<file path="config.mk">
export PLATFORM = asap7
export DESIGN_NAME = mux_scan_ctrl
export DESIGN_NICKNAME = d
export VERILOG_FILES = /design/src/rtl/mux_scan_defs_pkg.sv /design/src/rtl/mux_scan_ctrl_timer.sv /design/src/rtl/mux_scan_ctrl.sv
export SDC_FILE = /design/constraint.sdc
export NUM_CORES = 1
export LEC_CHECK = 0
export BUFFER_PORTS_ARGS = -buffer_cell BUFx4_ASAP7_75t_R
export CORE_MARGIN = 1.2
export CORE_UTILIZATION = 48
export CORNER = TC
export CTS_CLUSTER_DIAMETER = 30
export DETAILED_ROUTE_END_ITERATION = 10
export PLACE_DENSITY = 0.71
export SLEW_MARGIN = 20
export SYNTH_ARGS = -nofsm -noshare
export SYNTH_HDL_FRONTEND = slang
export SYNTH_HIERARCHICAL = 1
export SYNTH_MINIMUM_KEEP_SIZE = 0
export SYNTH_SLANG_ARGS = --single-unit
</file>
<file path="constraint.sdc">
# times in ps, capacitances in fF
create_clock -name clk -period 485 [get_ports clk]
set_input_delay 48.5 -clock clk [delete_from_list [all_inputs] [get_ports clk]]
set_output_delay 48.5 -clock clk [all_outputs]
set_load 1 [all_outputs]
</file>
<file path="src/rtl/mux_scan_defs_pkg.sv">
// Shared definitions for the mux scan controller: state encoding and channel geometry.
package mux_scan_defs;

  typedef enum logic [1:0] {
    IDLE   = 2'd0,
    SETTLE = 2'd1,
    SAMPLE = 2'd2,
    HOLD   = 2'd3
  } scan_state_t;

  localparam int SEL_W          = 2;
  localparam int NUM_CH         = 4;
  localparam int SETTLE_CYC_DEF = 2;

endpackage

</file>
<file path="src/rtl/mux_scan_ctrl_timer.sv">
// mux_settle_timer: settle counter with synchronous clear, count enable and terminal-count flag.
module mux_settle_timer #(
  parameter int SETTLE_CYC = 2,
  parameter int CNT_W      = 4
) (
  input  logic clk,
  input  logic rst,
  input  logic clear,
  input  logic enable,
  output logic tc
);

  logic [CNT_W-1:0] count;

  always_ff @(posedge clk or posedge rst) begin
    if (rst)
      count <= '0;
    else if (clear)
      count <= '0;
    else if (enable)
      count <= count + 1'b1;
  end

  // The final settle cycle is the one whose count equals SETTLE_CYC-1.
  assign tc = (count == CNT_W'(SETTLE_CYC - 1));

endmodule

</file>
<file path="src/rtl/mux_scan_ctrl.sv">
// Mux scan sequencer: steps sel through channels 0..3, samples q into a 4-bit frame, hands it off on valid/ready.
// Optional MUX_SCAN_CNT_EN adds an 8-bit count of completed handshakes (frame_cnt).
module mux_scan_ctrl
  import mux_scan_defs::*;
#(
  parameter int SETTLE_CYC = SETTLE_CYC_DEF,
  parameter int CNT_W      = 4
) (
  input  logic             clk,
  input  logic             rst,
  input  logic             start,
  input  logic             cont,
  input  logic             q,
  output logic [SEL_W-1:0] sel,
  output logic [NUM_CH-1:0] frame,
  output logic             frame_valid,
  input  logic             frame_ready,
`ifdef MUX_SCAN_CNT_EN
  output logic [7:0]       frame_cnt,
`endif
  output logic             busy
);

  scan_state_t       state, state_d;
  logic [SEL_W-1:0]  sel_d;
  logic [NUM_CH-1:0] frame_d;
  logic              valid_d;
  logic              cnt_clr;
  logic              cnt_en;
  logic              cnt_tc;
  logic              handshake;

  mux_settle_timer #(
    .SETTLE_CYC (SETTLE_CYC),
    .CNT_W      (CNT_W)
  ) u_timer (
    .clk    (clk),
    .rst    (rst),
    .clear  (cnt_clr),
    .enable (cnt_en),
    .tc     (cnt_tc)
  );

  always_ff @(posedge clk or posedge rst) begin
    if (rst) begin
      state       <= IDLE;
      sel         <= '0;
      frame       <= '0;
      frame_valid <= 1'b0;
    end else begin
      state       <= state_d;
      sel         <= sel_d;
      frame       <= frame_d;
      frame_valid <= valid_d;
    end
  end

  always_comb begin
    state_d   = state;
    sel_d     = sel;
    frame_d   = frame;
    valid_d   = frame_valid;
    cnt_clr   = 1'b0;
    cnt_en    = 1'b0;
    handshake = 1'b0;
    case (state)
      IDLE: begin
        if (start) begin
          state_d = SETTLE;
          sel_d   = '0;
          cnt_clr = 1'b1;
        end
      end
      SETTLE: begin
        cnt_en = 1'b1;
        if (cnt_tc)
          state_d = SAMPLE;
      end
      SAMPLE: begin
        frame_d[sel] = q;
        cnt_clr      = 1'b1;
        if (sel == SEL_W'(NUM_CH - 1)) begin
          state_d = HOLD;
          valid_d = 1'b1;
        end else begin
          sel_d   = sel + 1'b1;
          state_d = SETTLE;
        end
      end
      HOLD: begin
        // Continuous mode restarts at channel 0 directly, skipping IDLE.
        if (frame_valid && frame_ready) begin
          handshake = 1'b1;
          valid_d   = 1'b0;
          sel_d     = '0;
          cnt_clr   = 1'b1;
          state_d   = cont ? SETTLE : IDLE;
        end
      end
      default: state_d = IDLE;
    endcase
  end

  assign busy = (state != IDLE);

`ifdef MUX_SCAN_CNT_EN
  always_ff @(posedge clk or posedge rst) begin
    if (rst)
      frame_cnt <= '0;
    else if (handshake)
      frame_cnt <= frame_cnt + 1'b1;
  end
`endif

endmodule

</file>
* Word level (Yosys, flattened, before mapping) *
Cells that the tools add are included.

cells by class
  add/sub/neg operators = 2
  magnitude comparators = 2
  equality and inequality tests = 10
  mux-type cells = 22
  reductions and logical operators = 10

operators with widths
  kind                   number
  $mux W2                7
  $ne A2 B2 Y1 const B   5
  $mux W4                2
  $pmux W2 S4            1
  $mux W1                7
  $eq A2 B2 Y1 const B   3
  $pmux W2 S3            1
  $reduce_and A3 Y1      2
  $reduce_bool A2 Y1     3
  $add A4 B1 Y4 const B  1
  $bwmux W4              1
  $eq A4 B1 Y1 const B   1
  $reduce_and A4 Y1      1
  $lt A2 B3 Y1 const B   1
  $pmux W1 S3            1
  $reduce_bool A3 Y1     1
  $add A2 B1 Y2 const B  1
  $demux W1 S2           1
  $eq A2 B1 Y1 const B   1
  $ge A2 B1 Y1 const B   1
  $logic_and A1 B1 Y1    2
  $logic_not A2 Y1       1
  $pmux W1 S2            1

storage, ports and cells
  register bits after elaboration = 13
  input bits = 6
  output and inout bits = 8
  word-level logic and storage cells = 51

* Longest topological paths before layout *
Gate-level depths: netlist of the first run.

  depth in word-level cells = 5
  depth in mapped cells = 5
  gate-level depth less buffers = 5

* Hierarchy *
Netlist of the first run, hierarchy kept.

modules (own cells, without submodules)
  module            instances  cells an instance  area an instance (um^2)  seq. area each (um^2)
  mux_scan_ctrl     1          53                 7.742                    3.412
  mux_settle_timer  1          25                 3.368                    1.516

* Worst setup path before layout of the first run *
Ideal clock, no wire load.

  path kind = register to register
  from = register state[1]
  to = register u_timer.count[3]
  setup time = 24.3 ps
  arrival = 197.6 ps
  data required time = 460.7 ps
  path slack = 263.2 ps
  cell stages (with the launch flop) = 6
  path buffers = 1
  clock period less this slack = 221.8 ps
  cell sequence = DFFASRHQNx1 BUFx6f OR3x1 NAND2x1 OR5x1 OAI21x1

between the ends
  cells in the longest elaborated chain, start to end = 3
  elaborated cells on any way between the ends = 8
  classes of those cells = eq/ne: 3; mux: 3; reduce/logical: 2

ends and longest elaborated chain
  what                                              RTL line                   text
  start, declared                                   mux_scan_ctrl.sv:24        scan_state_t state, state_d;
  start signal, assigned                            mux_scan_ctrl.sv:51        state <= state_d;
  $eq A2 B2 Y1 or $logic_not A2 Y1 (tied branches)  mux_scan_ctrl.sv:66        case (state)
  $pmux W1 S3 *                                     mux_scan_ctrl.sv:66
  named net cnt_clr                                 mux_scan_ctrl.sv:28        logic cnt_clr;
  $mux W4 or $reduce_bool A2 Y1 (tied branches)     n/a
  end signal, assigned                              mux_scan_ctrl_timer.sv:21  count <= count + 1'b1;
  end, declared                                     mux_scan_ctrl_timer.sv:13  logic [CNT_W-1:0] count;

The timed path passes the listed nets; every way through them passes the cells marked *.
A chain may end at the register's enable or synchronous reset.

* Worst setup path after layout of the first run *
  from = register state[0]
  to = register u_timer.count[3]

between the ends
  cells in the longest elaborated chain, start to end = 3
  elaborated cells on any way between the ends = 8
  classes of those cells = eq/ne: 3; mux: 3; reduce/logical: 2

ends and longest elaborated chain
  what                          RTL line             text
  $eq A2 B1 Y1                  mux_scan_ctrl.sv:66
  $mux W1                       mux_scan_ctrl.sv:66
  named net cnt_en              mux_scan_ctrl.sv:29  logic cnt_en;
  $reduce_bool A2 Y1 (no line)  n/a

The timed path passes the listed nets, and every way through them passes these cells.

==> summary.md, run 1 <==
| Metric | Value |
|---|---|
| Die Ht | `7.211 um` |
| Final routed DRC violation total | `0` |
| Post-CTS setup buffer count | `0` |
| Switch Pwr | `68.96 uW` |
| Setup TNS | `0 ps` |
| Share of layout cells above drive strength 1 | `0.3750` |
| Critical path's largest stage delay | `103 ps` |
| Area Overhead vs Synth | `25.46%` |
| Sequential share of power | `0.404` |
| Initial core utilization | `0.5094` |
| DP Area | `13.65 sq um` |
| Sink Count | `13` |
| Ant. Diodes | `0` |
| Xor and xnor fraction of the mapped netlist area | `0.01444` |
| Synth unique cells | `27` |
| Comb power frac | `0.489` |
| IO Port Bufs | `13` |
| DR vias/cell | `5.848` |
| Worst path slowest cell | `DFFASRHQNx1` |
| H-tree level count | `1` |
| GPL Wtd Cong | `0.4739` |
| Post-CTS Hold Buffers | `0` |
| Netlist Area Pre-Place | `11.11 sq um` |
| Final count of hold timing violations | `0` |
| Leakage power | `9.114 nW` |
| Die Area | `52.00 sq um` |
| Gr usage total | `0.04876` |
| Vias in the first global route | `747` |
| Status | `finished clean` |
| CTS tree | `built` |
| Unrepaired setup endpoints after global routing | `false` |
| GRT overflow | `0` |
| FF+latch count, synth | `13` |
| Nature of the critical path endpoint | `register` |
| CTS Root Cell | `BUFx2` |
| Critical path class | `reg -> reg` |
| CP Launch Type | `register` |
| Main combinational cell family by area after synthesis | `simple AND/OR/NAND/NOR gates` |
| Util after Layout | `0.6390` |
| Hold WC Path Type | `in -> async` |
| Register area | `4.928 sq um` |
| Max VDD drop | `4.024 mV` |
| CTS buffer count | `3` |
| Cells after synthesis | `78` |
| Post-route ant nets | `0` |
| Fin area | `13.94 sq um` |
| Cell mode on critical path | `INVx1` |
| Most frequent cells in the layout | `15 x INVx1, 13 x DFFASRHQNx1, 13 x TIEHIx1, 13 x BUFx4` |
| Layout fillers | `126` |
| CP cell instances | `INVx1, AND2x2, INVx1, OR5x1, OAI21x1` |
| Register area share after synthesis | `0.4436` |
| Critical Path RT | `511 ps` |
| Detailed placer's ending HPWL | `146.4 um` |
| Clock buffer depth | `2` |
| Worst EP arrival | `294 ps` |
| Pwr/cell area | `12,470 mW/mm^2` |
| Final setup vio count | `0` |
| Drt first pass iters | `2` |
| CORE AREA | `21.81 sq um` |
| Sw Ratio | `0.3967` |
| IO Pins | `14` |
| Most common cell after layout, fill and taps aside | `INVx1` |
| Post-synthesis adder-cell area fraction | `0` |
| Synth area leader | `DFFASRHQNx1` |
| Clock power share | `0.107` |
| Pin count of the biggest net entering global routing | `14` |
| P_int | `104.8 uW` |
| Post-synthesis compound-gate area fraction | `0.2047` |
| Final #Nets | `111` |
| Routed wire per std cell | `1.319 um` |
| Global-route wire length before repair | `319 um` |
| DIE WIDTH | `7.211 um` |
| Worst-path clk slew | `24 ps` |
| DRT Wirelength | `182 um` |
| Post-route clock period utilization | `0.5522` |
| Tightest Pin Transition | `108.0 ps` |
| Top cells by area, synth | `DFFASRHQNx1 44%, INVx1 5.9%, OR5x1 5.2%, OA21x2 4.6%, AND4x2 4.2%` |
| Simple-Gate Fraction of Synth Area | `0.2244` |
| Avg Inst Size Synth | `0.1424 sq um` |
| Worst-Skew Late Latency | `41 ps` |
| Relative slew slack | `0.6626` |
| # rows | `17` |
| # Max-Cap Violations | `0` |
| PostCTS Resize Cnt | `0` |
| Via Count | `807` |
| Syn. warnings | `33` |
| Min Tclk post-route | `267.8 ps` |
| Final Max Slew Viols | `0` |
| Initial DRC count | `28` |
| Clk_skew | `2.774 ps` |
| Area of the multi-input gates | `4.928 sq um` |
| Crit-path max FO | `13` |
| Yosys top cell area share | `0.4436` |
| FMAX | `3.734 GHz` |
==> state kept, by name, indices dropped and copies added, names as in the netlist <==
register       count
frame              4
frame_valid        1
sel                2
state              2
u_timer/count      4
==> logic make-up (layout without fill, tap and decap cells) <==
kind of cell	count (synthesis)	after routing
AO/OA/AOI/OAI	18	18
XOR/XNOR	1	1
buffers and inverters	20	35
flip-flops	13	13
other	2	13
AND/OR/NAND/NOR	24	24
==> synthesized netlist by cell type, drive strengths merged <==
library cell  instances
NAND2                 2
OAI21                 2
BUF                   2
AND2                  2
NOR3                  1
XNOR2                 1
AND4                  6
OR5                   5
OR2                   2
AOI22                 1
OA211                 2
OR3                   3
AO21                  4
AOI21                 1
DFFASRHQN            13
AO31                  2
INV                  18
AND3                  1
TIEHI                 2
OA31                  1
OR4                   2
OA21                  5
==> routing by layer <==
layer  GRT usage  wire (um)  vias up
M5       0.01934          7        0
M6             0          0        0
M2        0.1094         76      448
M4       0.02129         13        9
M3       0.09023         85       40
M1             -          -      310
M7             0          0        -
==> worst paths after layout <==
| path | from | end | slack [ps] | cells past startpoint |
|---|---|---|---|---|
| max in group asynchronous | rst | state[0]$_DFFE_PP0P_ | 438 | 2 |
| setup / recovery | state[0]$_DFFE_PP0P_ | u_timer/count[3]$_DFFE_PP0P_ | 217 | 5 |
| min in group clk | frame_ready | state[1]$_DFFE_PP0P_ | 40 | 3 |
| setup reg to reg | state[0]$_DFFE_PP0P_ | u_timer/count[3]$_DFFE_PP0P_ | 217 | 5 |
| hold reg to reg | frame[2]$_DFFE_PP0P_ | frame[2]$_DFFE_PP0P_ | 71 | 2 |
| hold / removal | rst | u_timer/count[3]$_DFFE_PP0P_ | 14 | 2 |
==> final cells by class <==
cell class | instances | share of cell area
flip-flops and latches | 13 | 0.3536
multi-input cells | 43 | 0.3536
tie cells | 13 | 0.04079
clock buffers | 4 | 0.02092
repair buffers | 13 | 0.09519
inverters | 18 | 0.06485
well taps | 34 | 0.07113
==> metrics by stage <==
stage / setup slack, ps / hold WS, ps / instances / power (mW)
3_5_place_dp: 215.0 / 64.13 / 134 / 0.1565
4_1_cts: 217.2 / 14.67 / 138 / 0.1746
3_3_place_gp: 219.4 / 63.82 / 134 / 0.1555
6_report: 217.2 / 14.27 / 138 / 0.1738
5_1_grt: 208.0 / 13.60 / 138 / 0.1826
2_1_floorplan: 263.2 / 35.95 / 89 / 0.1371
==> power by group through the flow <==
stage | registers [mW] | logic (mW) | clock network [mW]
finish | 0.0701 | 0.0850 | 0.0186
global route | 0.0717 | 0.0908 | 0.0201
CTS | 0.0700 | 0.0857 | 0.0188
detailed placement | 0.0710 | 0.0854 | 0
global placement | 0.0705 | 0.0850 | 0
floorplan | 0.0626 | 0.0745 | 0
==> critical path: cells and delay by family, from the launching register on <==
kind	cells	cell delay [ps]
AND/OR/NAND/NOR	2	82
buffers and inverters	2	56
AO/OA/AOI/OAI	1	10
flip-flops	1	103
Note: power is estimated with default switching activity, not from simulation.
==> run 2, diff against run 1 <==
--- a/config.mk
+++ b/config.mk
@@ -5,13 +5,14 @@
 export SDC_FILE = /design/constraint.sdc
 export NUM_CORES = 1
 export LEC_CHECK = 0
+export ABC_AREA = 1
 export BUFFER_PORTS_ARGS = -buffer_cell BUFx4_ASAP7_75t_R
 export CORE_MARGIN = 1.2
 export CORE_UTILIZATION = 48
 export CORNER = TC
 export CTS_CLUSTER_DIAMETER = 30
 export DETAILED_ROUTE_END_ITERATION = 10
-export PLACE_DENSITY = 0.71
+export PLACE_DENSITY = 0.7
 export SLEW_MARGIN = 20
 export SYNTH_ARGS = -nofsm -noshare
 export SYNTH_HDL_FRONTEND = slang
==> constraint.sdc (replaced) <==
# times in ps, capacitances in fF
create_clock -name clk -period 254 [get_ports clk]
set_input_delay 25.4 -clock clk [delete_from_list [all_inputs] [get_ports clk]]
set_output_delay 25.4 -clock clk [all_outputs]
set_load 1 [all_outputs]
==> summary.md, run 2 <==
| Metric | Value |
|---|---|
| Status | `finished clean` |
| Top cells by area, synth | `DFFASRHQNx1 37%, NAND2x1 10%, NAND2x2 6.7%, NOR2x2 6.7%, NOR2x1 5.3%` |
| Min Tclk post-route | `241.9 ps` |
| Final Max Slew Viols | `0` |
| FF+latch count, synth | `13` |
| # Max-Cap Violations | `0` |
| CP top delay family | `simple AND/OR/NAND/NOR gates` |
| Die Ht | `7.634 um` |
| Die Area | `58.28 sq um` |
| Final routed DRC violation total | `0` |
| CP Launch Type | `register` |
| Critical Path RT | `282 ps` |
| Commonest cells in the netlist | `15 x INVx1, 15 x NAND2x1, 13 x DFFASRHQNx1, 8 x NOR2x1` |
| Worst path slowest cell | `DFFASRHQNx1` |
| Area Overhead vs Synth | `24.95%` |
| CP cell instances | `BUFx6f, NOR2x2, NAND2x2, NAND2x2, NOR2x1, INVx2, NAND2x1, AOI21x1, NOR2x1` |
| Initial DRC count | `5` |
| Via Count | `821` |
| Pin count of the biggest net entering global routing | `10` |
| FMAX | `4.135 GHz` |
| Ant. Diodes | `0` |
| Critical path's largest stage delay | `63 ps` |
| CTS buffer count | `3` |
| Hold WC Path Type | `in -> async` |
| Synth unique cells | `24` |
| Synth area leader | `DFFASRHQNx1` |
| Most common cell after layout, fill and taps aside | `NAND2x1` |
| DIE WIDTH | `7.634 um` |
| Pwr/cell area | `25,080 mW/mm^2` |
| CP bufs+invs | `2` |
| Register area share after synthesis | `0.3747` |
| Final setup vio count | `0` |
| Final count of hold timing violations | `0` |
| Global-route wire length before repair | `361 um` |
| Worst Hold Slack | `6.996 ps` |
| Worst EP arrival | `270 ps` |
| Detailed placer's ending HPWL | `167.1 um` |
| Post-route ant nets | `0` |
| Levels on crit path | `9` |
| Main combinational cell family by area after synthesis | `simple AND/OR/NAND/NOR gates` |
| Routed wire per std cell | `1.258 um` |
| Post-synthesis compound-gate area fraction | `0.1286` |
| Fin cells | `163` |
| DR vias/cell | `5.037` |
| Yosys top cell area share | `0.3747` |
| Clock buffer depth | `2` |
| Async set-or-reset flop fraction in the synthesized netlist | `1.000` |
| Max VDD drop | `11.89 mV` |
| Worst-path clk slew | `26 ps` |
| Setup TNS | `0 ps` |
| Unrepaired setup endpoints after global routing | `false` |
| Vias in the first global route | `801` |
| Share of layout cells above drive strength 1 | `0.3622` |
| Leakage power | `11.19 nW` |
| Layout fillers | `134` |
| Most frequent cells in the layout | `15 x NAND2x1, 13 x INVx1, 13 x DFFASRHQNx1, 13 x TIEHIx1, 13 x BUFx4` |
| IO Port Bufs | `13` |
| DRT Wirelength | `205 um` |
| Post-Place Cells | `156` |
| Worst-Skew Late Latency | `42 ps` |
| Initial core utilization | `0.5220` |
| CTS Root Cell | `BUFx2` |
| Post-synthesis adder-cell area fraction | `0` |
| GPL Wtd Cong | `0.4680` |
| Simple-Gate Fraction of Synth Area | `0.3625` |
| Reg2reg path depth | `9` |
| Ys flop type | `DFFASRHQNx1` |
| Util after Layout | `0.6522` |
| Critical path class | `reg -> reg` |
| Netlist Area Pre-Place | `13.15 sq um` |
| Xor and xnor fraction of the mapped netlist area | `0` |
| Biggest regs | `frame: 4 flops, u_timer/count: 4 flops` |
| Final #Nets | `134` |
| Tightest Pin Transition | `80.10 ps` |
| Sink Count | `13` |
| H-tree level count | `1` |
| Post-route clock period utilization | `0.9522` |
| CORE AREA | `25.19 sq um` |
| Nature of the critical path endpoint | `register` |
| Clk_skew | `3.380 ps` |
| GRT overflow | `0` |
| Syn. warnings | `33` |
| Cells after synthesis | `95` |
| CTS tree | `built` |
| # rows | `18` |
| Gr usage total | `0.04873` |
| Crit-path max FO | `7` |
| Relative slew slack | `0.7497` |
| Drt first pass iters | `4` |
| Avg Inst Size Synth | `0.1384 sq um` |
| IO Pins | `14` |
[run 2: cell types whose count changed after synthesis, sizes merged, moves of 2 or more]
cell / delta
OR4: -2
OR3: -2
OR5: -5
OA21: -5
AND4: -5
OAI21: +4
NAND2: +19
OR2: -2
NOR2: +14
INV: +3
NAND3: +2
OA211: -2
[run 2: final timing paths]
path | startpoint | endpoint | slack (ps)
max in group asynchronous | rst | frame[0]$_DFFE_PP0P_ | 211
min in group clk | q | frame[1]$_DFFE_PP0P_ | 13
setup / recovery | state[0]$_DFFE_PP0P_ | u_timer/count[2]$_DFFE_PP0P_ | 12
hold / removal | rst | u_timer/count[2]$_DFFE_PP0P_ | 7
hold reg to reg | frame[2]$_DFFE_PP0P_ | frame[2]$_DFFE_PP0P_ | 56
setup reg to reg | state[0]$_DFFE_PP0P_ | u_timer/count[2]$_DFFE_PP0P_ | 12
[run 2: final cells by class]
type	count	area, sq um	share of cell area
clock buffers	4	0.2916	0.01775
flip-flops and latches	13	4.928	0.2999
tie cells	13	0.5686	0.03461
multi-input cells	57	6.459	0.3931
inverters	21	1.181	0.07187
repair buffers	19	1.954	0.1189
well taps	36	1.050	0.06389
[run 2: kinds of logic (layout without fill, tap and decap cells)]
group	Yosys count	in the layout
AOI/OAI and AO/OA	14	14
other	2	13
and+or+nand+nor	43	43
DFF	13	13
buffers and inverters	23	44
[run 2: routing by layer]
metal  routed length [um]  global-route usage
M5                      9             0.01446
M7                      0                   0
M6                      0                   0
M4                     10             0.01764
M2                     78              0.1003
M3                    107              0.1037
[run 2: worst register-to-register path, stage by stage, from the launching register on]
cell,delay [ps]
DFFASRHQNx1,63
BUFx6f,28
NOR2x2,21
NAND2x2,21
NAND2x2,17
NOR2x1,20
INVx2,17
NAND2x1,18
AOI21x1,12
NOR2x1,12
[run 2: power by group]
group	total, mW	switching, mW	internal, mW
Combinational	0.259	0.149	0.111
Clock	0.0364	0.0204	0.0160
Sequential	0.116	0.0252	0.0910
[run 2: through the flow]
step,instance area [sq um],power (mW),setup slack (ps)
final,16.43,0.4121,12.15
after floorplan,13.63,0.3288,12.15
after detailed placement,15.80,0.3665,-7.939
after global routing,16.43,0.4313,0.2722
after global placement,15.80,0.3634,0.3859
after CTS,16.42,0.4134,3.014
[run 2: repair_timing]
| action | 4_1_cts | 5_1_grt |
|---|---|---|
| resized for setup | 1 | 1 |
| hold buffers | 1 | 0 |
| setup buffers | 2 | 0 |
| hold endpoints to repair | 4 | 0 |
| cloned | 0 | 0 |
| setup endpoints to repair | 2 | 1 |
==> run 3, diff against run 2 <==
==> constraint.sdc (replaced) <==
# times in ps, capacitances in fF
create_clock -name clk -period 280 [get_ports clk]
set_input_delay 28 -clock clk [delete_from_list [all_inputs] [get_ports clk]]
set_output_delay 28 -clock clk [all_outputs]
set_load 1 [all_outputs]
==> summary.md, run 3 (synthesis results as in run 2) <==
| Metric | Value |
|---|---|
| Most common cell after layout, fill and taps aside | `NAND2x1` |
| Vias in the first global route | `819` |
| DIE WIDTH | `7.634 um` |
| FMAX | `3.760 GHz` |
| CP Launch Type | `register` |
| CTS Root Cell | `BUFx2` |
| CP cell instances | `NOR2x2, NAND2x2, NAND2x2, NOR2x1, INVx1, NAND2x1, AOI21x1, NOR2x1` |
| Worst-path clk slew | `25 ps` |
| Unrepaired setup endpoints after global routing | `false` |
| Initial DRC count | `3` |
| Final count of hold timing violations | `0` |
| Post-route clock period utilization | `0.9500` |
| Pwr/cell area | `22,310 mW/mm^2` |
| Sw Ratio | `0.4784` |
| Clk_skew | `2.756 ps` |
| Setup TNS | `0 ps` |
| Area Overhead vs Synth | `21.95%` |
| DR vias/cell | `5.100` |
| Clock power share | `0.091` |
| Biggest regs | `frame: 4 flops, u_timer/count: 4 flops` |
| CTS tree | `built` |
| Routed wire per std cell | `1.213 um` |
| Status | `finished clean` |
| CTS buffer count | `3` |
| Worst Hold Slack | `11.00 ps` |
| Most frequent cells in the layout | `15 x NAND2x1, 14 x INVx1, 13 x DFFASRHQNx1, 13 x TIEHIx1, 13 x BUFx4` |
| CORE AREA | `25.19 sq um` |
| Sequential share of power | `0.305` |
| Critical path class | `reg -> reg` |
| Detailed placer's ending HPWL | `163.4 um` |
| Fin area | `16.04 sq um` |
| P_int | `186.6 uW` |
| Post-route ant nets | `0` |
| Worst-Skew Late Latency | `42 ps` |
| Initial core utilization | `0.5220` |
| GPL Wtd Cong | `0.4578` |
| GRT overflow | `0` |
| Die Area | `58.28 sq um` |
| Pin count of the biggest net entering global routing | `10` |
| Global-route wire length before repair | `342 um` |
| Drt first pass iters | `2` |
| Nature of the critical path endpoint | `register` |
| # rows | `18` |
| Final routed DRC violation total | `0` |
| Hold WC Path Type | `in -> async` |
| Worst setup margin | `14.01 ps` |
| Die Ht | `7.634 um` |
| Ant. Diodes | `0` |
| Relative slew slack | `0.7498` |
| Sink Count | `13` |
| Crit-path max FO | `5` |
| Critical path's largest stage delay | `92 ps` |
| CP top delay family | `simple AND/OR/NAND/NOR gates` |
| Gr usage total | `0.04653` |
| Via Count | `816` |
| IO Pins | `14` |
| Worst EP arrival | `291 ps` |
| Min Tclk post-route | `266.0 ps` |
| Final setup vio count | `0` |
| Leakage power | `10.56 nW` |
| Max VDD drop | `9.261 mV` |
| Clock buffer depth | `2` |
| Final Max Slew Viols | `0` |
| Final #Nets | `131` |
| Critical Path RT | `305 ps` |
| DP Area | `15.66 sq um` |
| Switch Pwr | `171.2 uW` |
| Share of layout cells above drive strength 1 | `0.3387` |
| CP bufs+invs | `1` |
| IO Port Bufs | `13` |
| Dpl ws | `11.85 ps` |
| # Max-Cap Violations | `0` |
| Tightest Pin Transition | `80.05 ps` |
| DRT Wirelength | `194 um` |
| H-tree level count | `1` |
| Comb power frac | `0.604` |
| Power, Total | `357.7 uW` |
| Worst path slowest cell | `DFFASRHQNx1` |
| Layout fillers | `143` |
[run 3: changes by cell type in the layout (fill, tap and decap cells not counted)]
cell    previous run  this run
INVx2              4         3
INVx1             13        14
BUFx3              3         2
BUFx6f             2         0
[run 3: worst register-to-register path, delay by kind of cell (launching register included)]
family | cells | stage delay (ps)
AO/OA/AOI/OAI | 1 | 12
flip-flops | 1 | 92
AND/OR/NAND/NOR | 6 | 122
buffers and inverters | 1 | 23
[run 3: timing repair]
action / 4_1_cts / 5_1_grt
hold buffers: 1 / 0
hold endpoints to repair: 4 / 0
resized for setup: 0 / 1
setup buffers: 0 / 0
setup endpoints to repair: 0 / 1
[run 3: power groups by stage]
stage	Clock (mW)	Combinational, mW	Sequential [mW]
global placement	0	0.215	0.110
global route	0.0355	0.229	0.111
CTS	0.0340	0.218	0.109
floorplan	0	0.192	0.106
detailed placement	0	0.217	0.111
finish	0.0326	0.216	0.109
[run 3: metal layers]
metal	global-route usage	wire [um]
M3	0.09400	94
M5	0.02603	11
M6	0	0
M4	0.01482	7
M2	0.09292	79
M7	0	0
[run 3: final timing paths]
| path | startpoint | end | slack, ps | depth (start not counted) |
|---|---|---|---|---|
| hold / removal | rst | u_timer/count[2]$_DFFE_PP0P_ | 11 | 3 |
| setup / recovery | state[1]$_DFFE_PP0P_ | u_timer/count[2]$_DFFE_PP0P_ | 14 | 8 |
| min in group clk | q | frame[1]$_DFFE_PP0P_ | 14 | 3 |
| setup reg to reg | state[1]$_DFFE_PP0P_ | u_timer/count[2]$_DFFE_PP0P_ | 14 | 8 |
| hold reg to reg | frame[2]$_DFFE_PP0P_ | frame[2]$_DFFE_PP0P_ | 56 | 1 |
| max in group asynchronous | rst | sel[1]$_DFFE_PP0P_ | 234 | 3 |
[run 3: cell type report]
cell class | instances | area, sq um | share of cell area
multi-input combinational | 57 | 6.459 | 0.4027
sequential | 13 | 4.928 | 0.3073
timing repair buffer | 16 | 1.575 | 0.09818
inverter | 21 | 1.166 | 0.07273
tap | 36 | 1.050 | 0.06545
tie | 13 | 0.5686 | 0.03545
clock buffer | 4 | 0.2916 | 0.01818
[run 3: stage by stage]
stage | utilization | cells
6_report | 0.6366 | 160
4_1_cts | 0.6360 | 160
5_1_grt | 0.6366 | 160
3_3_place_gp | 0.6215 | 155
2_1_floorplan | - | 106
3_5_place_dp | 0.6215 | 155
